===== config.mk =====
export PLATFORM = asap7
export DESIGN_NAME = pc_fetch_ctrl
export DESIGN_NICKNAME = d
export VERILOG_FILES = /design/src/rtl/pc_fetch_ctrl.sv
export SDC_FILE = /design/constraint.sdc
export NUM_CORES = 1
export LEC_CHECK = 0
export BUFFER_PORTS_ARGS = -buffer_cell BUFx3_ASAP7_75t_R
export CAP_MARGIN = 20
export CORE_ASPECT_RATIO = 1.25
export CORE_UTILIZATION = 40
export CORNER = TC
export CTS_CLUSTER_DIAMETER = 15
export CTS_CLUSTER_SIZE = 25
export DETAILED_ROUTE_END_ITERATION = 7
export PLACE_DENSITY_LB_ADDON = 0.15
export SYNTH_ARGS = -nofsm -noshare
export SYNTH_HDL_FRONTEND = slang
export SYNTH_SLANG_ARGS = --single-unit
export TNS_END_PERCENT = 5

===== constraint.sdc =====
# times in ps, capacitances in fF
create_clock -name clk -period 395 [get_ports clk]
set_input_delay 79 -clock clk [delete_from_list [all_inputs] [get_ports clk]]
set_output_delay 79 -clock clk [all_outputs]
set_load 1 [all_outputs]

===== src/rtl/pc_fetch_ctrl.sv =====
// PC sequencer and fetch controller: single outstanding imem request, 2-entry decode buffer, redirect squash.
// Optional misaligned-redirect trap enabled by defining FETCH_MISALIGN_TRAP_EN.
module pc_fetch_ctrl #(
    parameter int unsigned      WIDTH    = 16,
    parameter int unsigned      IW       = 32,
    parameter logic [2:0]       INC      = 3'b100,
    parameter logic [WIDTH-1:0] RESET_PC = '0
) (
    input  logic             clk,
    input  logic             rst,
    input  logic             redirect_valid,
    input  logic [WIDTH-1:0] redirect_pc,
    output logic             imem_req_valid,
    input  logic             imem_req_ready,
    output logic [WIDTH-1:0] imem_addr,
    input  logic             imem_rsp_valid,
    input  logic [IW-1:0]    imem_rsp_data,
    output logic             inst_valid,
    input  logic             inst_ready,
    output logic [IW-1:0]    inst_data,
    output logic [WIDTH-1:0] inst_pc,
    output logic             fetch_fault
);

    // Handshakes: a transfer happens on a rising edge where valid && ready are both high;
    // a request holds its address while valid && !ready, except when a redirect replaces it.

    typedef enum logic [2:0] {
        S_IDLE  = 3'd0,
        S_REQ   = 3'd1,
        S_WAIT  = 3'd2,
        S_HOLD  = 3'd3,
        S_FAULT = 3'd4
    } state_e;

    localparam logic [WIDTH-1:0] ALIGN_MASK = {{(WIDTH-2){1'b1}}, 2'b00};

    state_e           state_q, state_d;
    logic [WIDTH-1:0] pc_q, pc_d;
    logic [WIDTH-1:0] req_pc_q, req_pc_d;
    logic             discard_q, discard_d;
    logic [1:0]       count_q, count_d;
    logic             rd_ptr_q, rd_ptr_d;
    logic             wr_ptr_q, wr_ptr_d;
    logic [IW-1:0]    buf_data_q [2];
    logic [IW-1:0]    buf_data_d [2];
    logic [WIDTH-1:0] buf_pc_q   [2];
    logic [WIDTH-1:0] buf_pc_d   [2];

    logic             redir;
    logic             misalign;
    logic [WIDTH-1:0] target;
    logic             req_fire;
    logic             rsp_in_wait;
    logic             push;
    logic             pop;
    logic [1:0]       occ_after;

    always_comb begin
        redir = redirect_valid && (state_q != S_FAULT);
`ifdef FETCH_MISALIGN_TRAP_EN
        misalign = redir && (redirect_pc[1:0] != 2'b00);
        target   = redirect_pc;
`else
        misalign = 1'b0;
        target   = redirect_pc & ALIGN_MASK;
`endif
        req_fire    = (state_q == S_REQ) && imem_req_ready;
        rsp_in_wait = (state_q == S_WAIT) && imem_rsp_valid;
        push        = rsp_in_wait && !redir && !discard_q;
        pop         = (count_q != 2'd0) && inst_ready;
        occ_after   = count_q + {1'b0, push} - {1'b0, pop};
    end

    // State register
    always_ff @(posedge clk or posedge rst) begin
        if (rst) begin
            state_q <= S_IDLE;
        end else begin
            state_q <= state_d;
        end
    end

    // Next-state logic; redirect overrides the normal sequence
    always_comb begin
        state_d = state_q;
        case (state_q)
            S_IDLE:  state_d = S_REQ;
            S_REQ:   if (req_fire) state_d = S_WAIT;
            S_WAIT:  if (rsp_in_wait) state_d = (occ_after < 2'd2) ? S_REQ : S_HOLD;
            S_HOLD:  if (occ_after < 2'd2) state_d = S_REQ;
            S_FAULT: state_d = S_FAULT;
            default: state_d = S_IDLE;
        endcase
        if (redir) begin
            if (misalign) begin
                state_d = S_FAULT;
            end else if (state_q == S_WAIT) begin
                state_d = rsp_in_wait ? S_REQ : S_WAIT;
            end else if (state_q == S_REQ) begin
                state_d = req_fire ? S_WAIT : S_REQ;
            end else begin
                state_d = S_REQ;
            end
        end
    end

    // Outputs
    always_comb begin
        imem_req_valid = (state_q == S_REQ);
        imem_addr      = pc_q;
        inst_valid     = (count_q != 2'd0);
        inst_data      = buf_data_q[rd_ptr_q];
        inst_pc        = buf_pc_q[rd_ptr_q];
`ifdef FETCH_MISALIGN_TRAP_EN
        fetch_fault    = (state_q == S_FAULT);
`else
        fetch_fault    = 1'b0;
`endif
    end

    always_comb begin
        pc_d      = pc_q;
        req_pc_d  = req_pc_q;
        discard_d = discard_q;
        count_d   = occ_after;
        rd_ptr_d  = rd_ptr_q;
        wr_ptr_d  = wr_ptr_q;
        buf_data_d = buf_data_q;
        buf_pc_d   = buf_pc_q;

        if (req_fire) begin
            req_pc_d = pc_q;
            pc_d     = pc_q + WIDTH'(INC);
        end
        if (rsp_in_wait && discard_q) begin
            discard_d = 1'b0;
        end
        if (push) begin
            buf_data_d[wr_ptr_q] = imem_rsp_data;
            buf_pc_d[wr_ptr_q]   = req_pc_q;
            wr_ptr_d             = ~wr_ptr_q;
        end
        if (pop) begin
            rd_ptr_d = ~rd_ptr_q;
        end
        // A response still in flight after the redirect belongs to the old path
        if (redir) begin
            pc_d      = target;
            discard_d = ((state_q == S_WAIT) && !imem_rsp_valid && discard_q) ||
                        ((state_q == S_WAIT) && !imem_rsp_valid) || req_fire;
            count_d   = 2'd0;
            rd_ptr_d  = 1'b0;
            wr_ptr_d  = 1'b0;
        end
    end

    always_ff @(posedge clk or posedge rst) begin
        if (rst) begin
            pc_q      <= RESET_PC;
            req_pc_q  <= RESET_PC;
            discard_q <= 1'b0;
            count_q   <= 2'd0;
            rd_ptr_q  <= 1'b0;
            wr_ptr_q  <= 1'b0;
            for (int i = 0; i < 2; i++) begin
                buf_data_q[i] <= '0;
                buf_pc_q[i]   <= '0;
            end
        end else begin
            pc_q       <= pc_d;
            req_pc_q   <= req_pc_d;
            discard_q  <= discard_d;
            count_q    <= count_d;
            rd_ptr_q   <= rd_ptr_d;
            wr_ptr_q   <= wr_ptr_d;
            buf_data_q <= buf_data_d;
            buf_pc_q   <= buf_pc_d;
        end
    end

endmodule

# After elaboration in Yosys (flattened, before gate mapping)
# Cells that the tools add are included.
# Widths: inputs -> output; s select.
[totals] word_cells=83 inputBits=54 register_bits=136
[op_classes] n_bitwise=4 mux=31 n_lt_le_gt_ge=4 reduce_logical=22 n_addsub=3 n_eq_ne=8
[op_table] cell="$mux 32" count=4
[op_table] cell="$mux 16" count=6
[op_table] cell="$bwmux 64" count=1
[op_table] cell="$bwmux 32" count=1
[op_table] cell="$demux 32 s1" count=1
[op_table] cell="$add 16x3->16 const B" count=1
[op_table] cell="$demux 16 s1" count=1
[op_table] cell="$pmux 3 s5" count=1
[op_table] cell="$mux 2" count=6
[op_table] cell="$mux 3" count=4
[op_table] cell="$logic_and 1x1->1" count=10
[op_table] cell="$reduce_bool 2->1" count=5
[op_table] cell="$ne 3x3->1 const B" count=3
[op_table] cell="$eq 3x2->1 const B" count=2
[op_table] cell="$mux 1" count=6
[op_table] cell="$ge 2x2->1 const B" count=2
[op_table] cell="$not 1->2" count=2
[op_table] cell="$eq 3x1->1 const B" count=1
[op_table] cell="$eq 3x3->1 const B" count=1
[op_table] cell="$logic_not 1->1" count=3
[op_table] cell="$logic_not 3->1" count=1
[op_table] cell="$ne 3x1->1 const B" count=1
[op_table] cell="$reduce_and 3->1" count=1
[op_table] cell="$add 2x1->2" count=1
[op_table] cell="other kinds (5)" count=7

# Logic depth before layout (Yosys ltp)
# Gate-level depths: netlist of run 1.
[logic_depth] word_depth=12 mapped_depth=9 ltp_nobuf=6

# Worst setup path before layout of run 1
# OpenSTA, ideal clock, no wires.
[synth_timing] kind="reg2reg" startpoint="register state_q[1]" endpoint="register buf_pc_q[18] in the netlist's numbering" stages_incl_launch_ff=9 setup_time_ps=24.0 arrival_ps=297.8 period_less_slack_ps=321.8 setup_slack_ps=73.2 cell_sequence="DFFASRHQNx1 > INVx2 > AND5x2 > NAND2x1 > OR2x2 > BUFx3 > BUFx4f > BUFx4f > AOI21x1"
[synth_between] elab_chain_len=5 word_cells_on_any_way=7
[synth_rtl] element="start, declared" line_no="38" text="state_e state_q, state_d;"
[synth_rtl] element="start signal, assigned" line_no="80" text="state_q <= state_d;"
[synth_rtl] element="$ne 3x3->1" line_no="60" text="redir = redirect_valid && (state_q != S_FAULT);"
[synth_rtl] element="$logic_and 1x1->1" line_no="60"
[synth_rtl] element="$logic_not 1->1" line_no="70" text="push = rsp_in_wait && !redir && !discard_q;"
[synth_rtl] element="$logic_and 1x1->1 (*) (2 in a row)" line_no="70"
[synth_rtl] element="end signal, assigned" line_no="178" text="buf_pc_q <= buf_pc_d;"
[synth_rtl] element="end, declared" line_no="47" text="logic [WIDTH-1:0] buf_pc_q [2];"
# Mark *: on every way between the ends. The rest lies on a longest branch, timed or not.
# A chain may end at the register's enable or synchronous reset.

# Worst setup path in the final report of run 1
[layout_timing] startpoint="register rd_ptr_q" endpoint="output port inst_pc[14]"
[layout_between] elab_chain_len=4
[layout_rtl] element="start, declared" line_no="43" text="logic rd_ptr_q, rd_ptr_d;"
[layout_rtl] element="start signal, assigned" line_no="175" text="rd_ptr_q <= rd_ptr_d;"
[layout_rtl] element="$not 1->2 (implied by the code)" line_no="114" text="inst_pc = buf_pc_q[rd_ptr_q];"
[layout_rtl] element="$mux 16 (implied by the code) (3 in a row)" line_no="114"
[layout_rtl] element="end, declared" line_no="21" text="output logic [WIDTH-1:0] inst_pc,"
# No other way between the ends. The select of a mux whose other input is x is not followed.

==> results of run 1 <==
[state kept, by name (all words and copies together), names as in the netlist]
name and flops:
buf_data_q 64, buf_pc_q 28, imem_addr 14, req_pc_q 14, state_q 3, count_q 2, discard_q 1, rd_ptr_q 1
wr_ptr_q 1
[critical path, stage by stage (launching register included)]
cell and delay (ps):
DFFASRHQNx1 65, BUFx6f 34, NAND2x1 35, OA21x2 27
BUFx3 19
[layer usage]
layer / global-route usage, % / wire length (um) / share of wire, % / vias up
M7: 0 / 0 / 0 / -
M5: 2.09 / 59 / 3.3 / 0
M2: 16.4 / 686 / 38 / 3617
M4: 2.83 / 167 / 9.2 / 63
M3: 15.5 / 897 / 50 / 305
M6: 0 / 0 / 0 / 0
M1: - / - / - / 2490
[cell usage after synthesis, drive strengths merged]
cell type  count
OA21         143
DFFASRHQN    128
NAND2        114
INV           69
BUF           51
OR3           47
AND2          30
AO21          23
AOI21         17
XNOR2         10
AND3           9
OAI21          7
NOR2           4
OR4            4
AND4           3
OR2            3
OR5            2
AND5           1
AO22           1
AOI211         1
TIEHI          1
TIELO          1
[worst max-delay path by stage]
| stage | startpoint | end | slack (ps) | cells after the start |
|---|---|---|---|---|
| after floorplan | state_q[1] | buf_pc_q[18] | 73 | 8 |
| after global placement | imem_rsp_valid | buf_data_q[44] | 57 | 7 |
| after detailed placement | imem_rsp_valid | buf_data_q[41] | 55 | 7 |
| after CTS | rd_ptr_q | inst_data[22] | 23 | 4 |
| after global routing | rd_ptr_q | inst_data[22] | 9 | 4 |
| final | rd_ptr_q | inst_pc[14] | 13 | 4 |
[area by class of cell]
class	count	share of cell area [%]
tie	133	4.92
timing repair buffer	128	9.76
inverter	69	2.59
sequential	128	41.0
clock buffer	21	3.38
multi-input combinational	419	34.4
clock inverter	11	0.826
tap	126	3.11
[cells by family after synthesis]
family                 share of synthesized area, %
AND/OR/NAND/NOR                                20.1
XOR/XNOR                                       1.66
flip-flops                                     50.4
buffers and inverters                          7.30
other                                        0.0908
AO/OA/AOI/OAI                                  20.5
[through the flow]
stage                     cell area [um2]  setup slack [ps]  hold WS [ps]  utilization (%)
after floorplan                       102              73.2          56.8                -
after global placement                113              57.0          58.6             48.2
after detailed placement              113              55.2          59.0             48.2
after CTS                             118              22.6          11.0             50.3
after global routing                  118              8.70          6.92             50.3
final                                 118              13.4          13.0             50.3
[power breakdown]
part           leakage, uW  switching (uW)  internal, uW
clock              0.00703             166           220
sequential          0.0220             102           534
combinational       0.0614             243           374
==> out/results.ini, run 1 <==
[yosys]
netlist_area_um2=96.3
yosys_warnings=1
syn_area_per_cell_um2=0.144
synth_cell_type_count=28
synth_top_area_share_pct=50.4
ys_top_cells_by_area=DFFASRHQNx1 (50%), OA21x2 (15%), NAND2x1 (10%)
yosys.area.top_type=DFFASRHQNx1
yosysSeqAreaShare_pct=50.4
yosys_register_bits=128
synthCells=669

[outcome]
outcome=finished clean

[clock_network]
holdBufCountCts=0
path_clk_slew_ps=15
numCtsBuffers=17
clock_path_buffers=2
cts_tree=done
clock_latency_ps=85
clock_sinks=128
cts-resized-gates=0
cts_root_buf=BUFx4
h-tree-depth=4
post-cts-setup-buffers=0

[finish]
mostFrequentLayoutCell=OA21x2
n_fill_cell=1348
stdcell_count=1035
num_antenna_cells=0
drive_gt1_share_pct=38.6
regArea_um2=48.5
multi_input_area_um2=40.7
nets=950
final_cell_mix=OA21x2 (143), DFFASRHQNx1 (128), TIEHIx1 (128), BUFx3 (123), NAND2x1 (114)
areaGrowthSynthToFinish_pct=22.8

[worst_hold_path]
hp-class=in2reg
hold_depth=2
holdPathEnd=imem_addr[3]
min-delay-start=redirect_pc[3]

[routing]
dr.pass1.iters=2
routed_via_density=6.26
antenna_left=0
drc=0
wirelength_um=1810
vias=6475
routedWlPerCell_um=1.75
initialDrtViolationCount=118

[sta]
finalCriticalPeriod_ps=382
finalHoldViolations=0
fin_crit_sh_pct=96.6
final-max-slew-violation-count=0
setup_viol=0
tightest_slew_ps=151
rsz0062_at_grt=false
slew_headroom_pct=52.8
finClkSkew_ps=7.46
max_freq_mhz=2620
tns_ps=0

[global_route]
grt_usage_pct=7.53
grt_max_degree=69
grt_overflow=0
first_global_vias=6220
grt_pass1_wl_um=2950

[critical_path]
worstRegToRegCells=6
reg2reg_slack_ps=47
crit_required_ps=316
rr_endpoint=buf_data_q[44]
start_kind=flop
cp_max_fo=56
crit_type=reg2out
r2r_start=state_q[0]
end_kind=output port
critPathArrivalTime_ps=303

[power_and_ir_drop]
worst_ir_drop_vdd_uv=4590
power_uw=1640
p_per_area_nw_per_um2=13900
p_leak_uw=0.0904

[floorplanning]
fp.dieH_um=19.4
die_w_um=15.9
fp-row-count=63
core_area_um2=235
fp.dieArea_um2=307
start_util_pct=41.0
io-pin-count=121

[placed_design]
dp_cells=1003
dp_hpwl_um=1240
port_buffers=113
place_congestion=0.533

[job]
drv_cap=0

Note: power is estimated with default switching activity, not from simulation.
==> inputs of run 2 (changes only) <==
- CELL_PAD_IN_SITES_DETAIL_PLACEMENT: default -> 1
- CELL_PAD_IN_SITES_GLOBAL_PLACEMENT: default -> 2
- CORE_UTILIZATION: 40 -> 38
- clock period: 395 -> 410 ps (I/O delays scaled with it)
==> out/results.ini, run 2 (same netlist as run 1, synthesis figures left out) <==
[outcome]
outcome=finished clean

[clock_network]
clock_sinks=128  ; unchanged
cts_root_buf=BUFx4
holdBufCountCts=0  ; unchanged
clock_path_buffers=2  ; unchanged
cts-resized-gates=0  ; unchanged
numCtsBuffers=17  ; unchanged
path_clk_slew_ps=17  ; +2 ps
clock_latency_ps=85  ; about the same
post-cts-setup-buffers=0  ; unchanged
cts_tree=done
h-tree-depth=4  ; unchanged

[power_and_ir_drop]
intPower_uw=1080  ; -4.2%
p_leak_uw=0.0898  ; -0.71%
seq_power_share_pct=38.7  ; about the same
pwr-share-clk_pct=23.9  ; +0.3 points
combPwrFrac_pct=37.4  ; -0.2 points
p_per_area_nw_per_um2=13500  ; -2.6%
swShare_pct=32.2  ; +1.0 points
power.switching_uw=514  ; +0.46%
worst_ir_drop_vdd_uv=3400  ; -26%

[finish]
top_regs=buf_data_q (64), buf_pc_q (28)
drive_gt1_share_pct=38.3  ; -0.34 points
regMostFlops=buf_data_q
nets=945  ; -0.53%
mostFrequentLayoutCell=OA21x2
stdcell_count=1034  ; -0.097%
areaGrowthSynthToFinish_pct=22.5
final_cell_mix=OA21x2 (143), DFFASRHQNx1 (128), TIEHIx1 (128), BUFx3 (117), NAND2x1 (114)
num_antenna_cells=0  ; unchanged
largest_reg_flops=64  ; unchanged
final_cell_area_um2=118  ; -0.21%

[sta]
tightest_slew_ps=180  ; +28.8 ps
finClkSkew_ps=5.93  ; -1.53 ps
tns_ps=0  ; unchanged
setup_ws_ps=15.8  ; +2.40 ps
finalCriticalPeriod_ps=394
final-max-slew-violation-count=0  ; unchanged
rsz0062_at_grt=false
max_freq_mhz=2540
setup_viol=0  ; unchanged
slew_headroom_pct=43.8  ; -9.0 points
fin_crit_sh_pct=96.1
finalHoldViolations=0  ; unchanged

[critical_path]
cp_top_family=flip-flops
worst_path_largest_cell_delay_ps=66  ; about the same
start_kind=flop
cp_max_fo=60  ; +7.1%
worstRegToRegCells=6  ; unchanged
path_cells=BUFx6f -> NAND2x1 -> OA21x2 -> BUFx3
end_kind=output port
slowest_stage=DFFASRHQNx1
r2r_start=state_q[1]
critPathArrivalTime_ps=312  ; +10 ps
crit_type=reg2out
reg2reg_slack_ps=66  ; +19 ps
critPathCapture=inst_pc[5]
setup.worst_path.start=rd_ptr_q
cp.depth=4  ; unchanged
path_buf_inv=2  ; unchanged
rr_endpoint=imem_addr[15]
crit_required_ps=328  ; +12 ps

[placed_design]
port_buffers=113  ; unchanged
place_area_um2=113  ; -0.28%
place_congestion=0.539  ; +1.1%
dp_hpwl_um=1390  ; +12%
dp_cells=1002  ; -0.10%
place_ws_ps=67.6  ; +12.4 ps

[routing]
m2_length_um=747  ; +8.9%
dr.pass1.iters=3  ; +1
antenna_left=0  ; unchanged
routed_via_density=6.38  ; +2.0%
wl_m4_um=143  ; -14%
wl_m3_um=1090  ; +22%
top_layer=M5
routedWlPerCell_um=1.98  ; +13%
initialDrtViolationCount=109  ; -7.6%
wirelength_um=2050  ; +13%
drc=0  ; unchanged
vias=6596  ; +1.9%

[floorplanning]
core_area_um2=249  ; +6.0%
fp.dieH_um=19.8  ; +2.3%
start_util_pct=38.6  ; -2.3 points
fp-row-count=65  ; +3.2%
die_w_um=16.2  ; +2.3%
fp.dieArea_um2=322  ; +4.6%
io-pin-count=121  ; unchanged

[global_route]
grt_overflow=0  ; unchanged
grt_pass1_wl_um=3320  ; +13%
grt_usage_pct=8.03  ; +0.51 points
grt_max_degree=61  ; -12%
first_global_vias=6883  ; +11%

[job]
drv_cap=0  ; unchanged

[worst_hold_path]
hp-class=in2reg

-- run 2: changes by cell type in the layout (fill, tap and decap cells not counted), sizes merged --
cell,previous run,this run
BUF,149,142
INV,80,82
-- run 2: worst min-delay path by stage --
stage,from,endpoint,slack [ps],cells after the start
after floorplan,buf_pc_q[18],buf_pc_q[18],57,1
after global placement,buf_pc_q[28],buf_pc_q[28],58,1
after detailed placement,buf_pc_q[21],buf_pc_q[21],59,1
after CTS,redirect_pc[5],imem_addr[5],13,2
after global routing,redirect_pc[5],imem_addr[5],11,2
final,redirect_pc[5],imem_addr[5],15,2
-- run 2: power by group through the flow --
stage          logic, uW  registers (uW)  clock network, uW
5_1_grt              629             626                399
2_1_floorplan        446             609                  0
3_3_place_gp         591             621                  0
4_1_cts              604             618                386
3_5_place_dp         600             626                  0
6_report             596             617                381
-- run 2: area by class of cell --
cell class                 instances  area (um2)
fill                            1636         131
sequential                       128        48.5
multi-input combinational        419        40.7
timing repair buffer             123        11.1
tie                              133        5.82
tap                              130        3.79
clock buffer                      19        3.78
inverter                          69        3.06
clock inverter                    13        1.27
-- run 2: through the flow --
step / power, uW / utilization (%) / hold WS, ps
5_1_grt: 1650 / 47.4 / 10.5
3_3_place_gp: 1210 / 45.3 / 58.4
3_5_place_dp: 1230 / 45.3 / 58.9
2_1_floorplan: 1060 / - / 56.8
6_report: 1590 / 47.4 / 15.2
4_1_cts: 1610 / 47.4 / 13.2
-- run 2: per-layer routing --
layer,vias up,global-route usage [%]
M1,2480,-
M2,3743,16.5
M3,299,17.6
M4,74,2.58
M5,0,2.37
M6,0,0
M7,-,0
==> inputs of run 3 (changes only) <==
- PLACE_DENSITY: default -> 0.93
- PLACE_DENSITY_LB_ADDON: 0.15 -> default
==> out/results.ini, run 3 (same netlist as run 1, synthesis figures left out) <==
[finish]
regMostFlops=buf_data_q
areaGrowthSynthToFinish_pct=22.7
largest_reg_flops=64  ; unchanged
num_antenna_cells=0  ; unchanged
final_cell_area_um2=118  ; +0.15%
final_cell_mix=OA21x2 (143), DFFASRHQNx1 (128), TIEHIx1 (128), BUFx3 (121), NAND2x1 (114)
fin_util_pct=47.4  ; +0.070 points
drive_gt1_share_pct=38.3  ; +0.068 points
top_regs=buf_data_q (64), buf_pc_q (28)
mostFrequentLayoutCell=OA21x2
stdcell_count=1035  ; +0.097%
nets=946  ; +0.11%

[clock_network]
cts_tree=done
path_clk_slew_ps=15  ; -2 ps
numCtsBuffers=17  ; unchanged
clock_path_buffers=2  ; unchanged
holdBufCountCts=0  ; unchanged
clock_latency_ps=84  ; about the same
clock_sinks=128  ; unchanged
cts-resized-gates=0  ; unchanged
post-cts-setup-buffers=0  ; unchanged
cts_root_buf=BUFx4
h-tree-depth=4  ; unchanged

[critical_path]
cp_max_fo=62  ; +3.3%
r2r_start=state_q[1]
crit_required_ps=328  ; about the same
cp_top_family=flip-flops
path_cells=BUFx6f -> NAND2x1 -> OA21x2 -> BUFx3
end_kind=output port
worst_path_largest_cell_delay_ps=64  ; -2 ps
rr_endpoint=buf_data_q[40]
slowest_stage=DFFASRHQNx1
worstRegToRegCells=7  ; +1
critPathArrivalTime_ps=295  ; -17 ps
crit_type=reg2out
reg2reg_slack_ps=59  ; -7 ps
path_buf_inv=2  ; unchanged
start_kind=flop

[worst_hold_path]
hp-class=in2async

[routing]
routed_via_density=6.17  ; -3.2%
wirelength_um=1850  ; -10%
antenna_left=0  ; unchanged
drc=0  ; unchanged
wl_m3_um=928  ; -15%
vias=6391  ; -3.1%
m2_length_um=709  ; -5.1%
wl_m4_um=131  ; -8.4%
dr.pass1.iters=4  ; +1
routedWlPerCell_um=1.78  ; -10%
initialDrtViolationCount=113  ; +3.7%

[global_route]
grt_pass1_wl_um=2970  ; -11%
grt_usage_pct=7.24  ; -0.80 points
grt_overflow=0  ; unchanged
grt_max_degree=68  ; +11%
first_global_vias=6067  ; -12%

[sta]
tightest_slew_ps=206  ; +26.5 ps
finalHoldViolations=0  ; unchanged
setup_viol=0  ; unchanged
max_freq_mhz=2650  ; +4.6%
tns_ps=0  ; unchanged
rsz0062_at_grt=false
final-max-slew-violation-count=0  ; unchanged
fin_crit_sh_pct=91.9  ; -4.2 points
slew_headroom_pct=35.5  ; -8.3 points
finClkSkew_ps=5.12  ; -0.816 ps
holdWs_ps=13.3  ; -1.92 ps
finalCriticalPeriod_ps=377  ; -17.3 ps

[power_and_ir_drop]
p_leak_uw=0.0899  ; +0.16%
worst_ir_drop_vdd_uv=2980  ; -12%
p_per_area_nw_per_um2=13500  ; about the same

[floorplanning]
io-pin-count=121  ; unchanged
fp-row-count=65  ; unchanged
core_area_um2=249  ; unchanged
fp.dieArea_um2=322  ; unchanged
die_w_um=16.2  ; unchanged
start_util_pct=38.6  ; unchanged
fp.dieH_um=19.8  ; unchanged

[placed_design]
place_congestion=0.537  ; -0.30%
place_area_um2=113  ; about the same
port_buffers=113  ; unchanged
dp_cells=1003  ; +0.10%
dp_hpwl_um=1300  ; -6.2%

[job]
drv_cap=0  ; unchanged

[outcome]
outcome=finished clean

[run 3: cell types whose count changed in the layout (fill, tap and decap cells not counted)]
cell	delta
INVx5	-2
BUFx8	+1
BUFx3	+4
BUFx10	+3
BUFx6f	-4
INVx6	-3
INVx4	+2
[run 3: worst max path at each step]
stage              startpoint             to  slack, ps  depth (start not counted)
6_report             rd_ptr_q   inst_data[0]         33                          4
5_1_grt              rd_ptr_q   inst_data[8]         22                          4
3_5_place_dp   imem_req_ready  imem_addr[15]         71                          7
2_1_floorplan      state_q[1]   buf_pc_q[18]         88                          8
4_1_cts              rd_ptr_q  inst_data[22]         43                          4
3_3_place_gp   imem_req_ready  imem_addr[15]         72                          7
[run 3: layer usage]
layer  up-vias  GRT usage (%)  share of wire (%)
M4          76           2.41                7.1
M3         261           14.6                 50
M2        3570           15.7                 38
M5           2           2.64                4.1
M7           -              0                  0
M1        2482              -                  -
M6           0              0                  0
[run 3: metrics by stage]
step,worst slack (ps),power (uW)
3_3_place_gp,72.0,1210
6_report,33.1,1590
4_1_cts,43.3,1610
5_1_grt,22.0,1650
2_1_floorplan,88.2,1060
3_5_place_dp,71.5,1220
[run 3: final cells by class]
cell class	count	area, um2
clock buffer	22	4.36
clock inverter	10	0.875
fill	1670	131
inverter	69	3.08
multi-input combinational	419	40.7
sequential	128	48.5
tap	130	3.79
tie	133	5.82
timing repair buffer	124	11.1
[run 3: report_power, final]
part / switching, uW / total [uW] / internal, uW
logic: 234 / 591 / 357
clock network: 157 / 388 / 230
registers: 102 / 616 / 515
total: 493 / 1590 / 1100
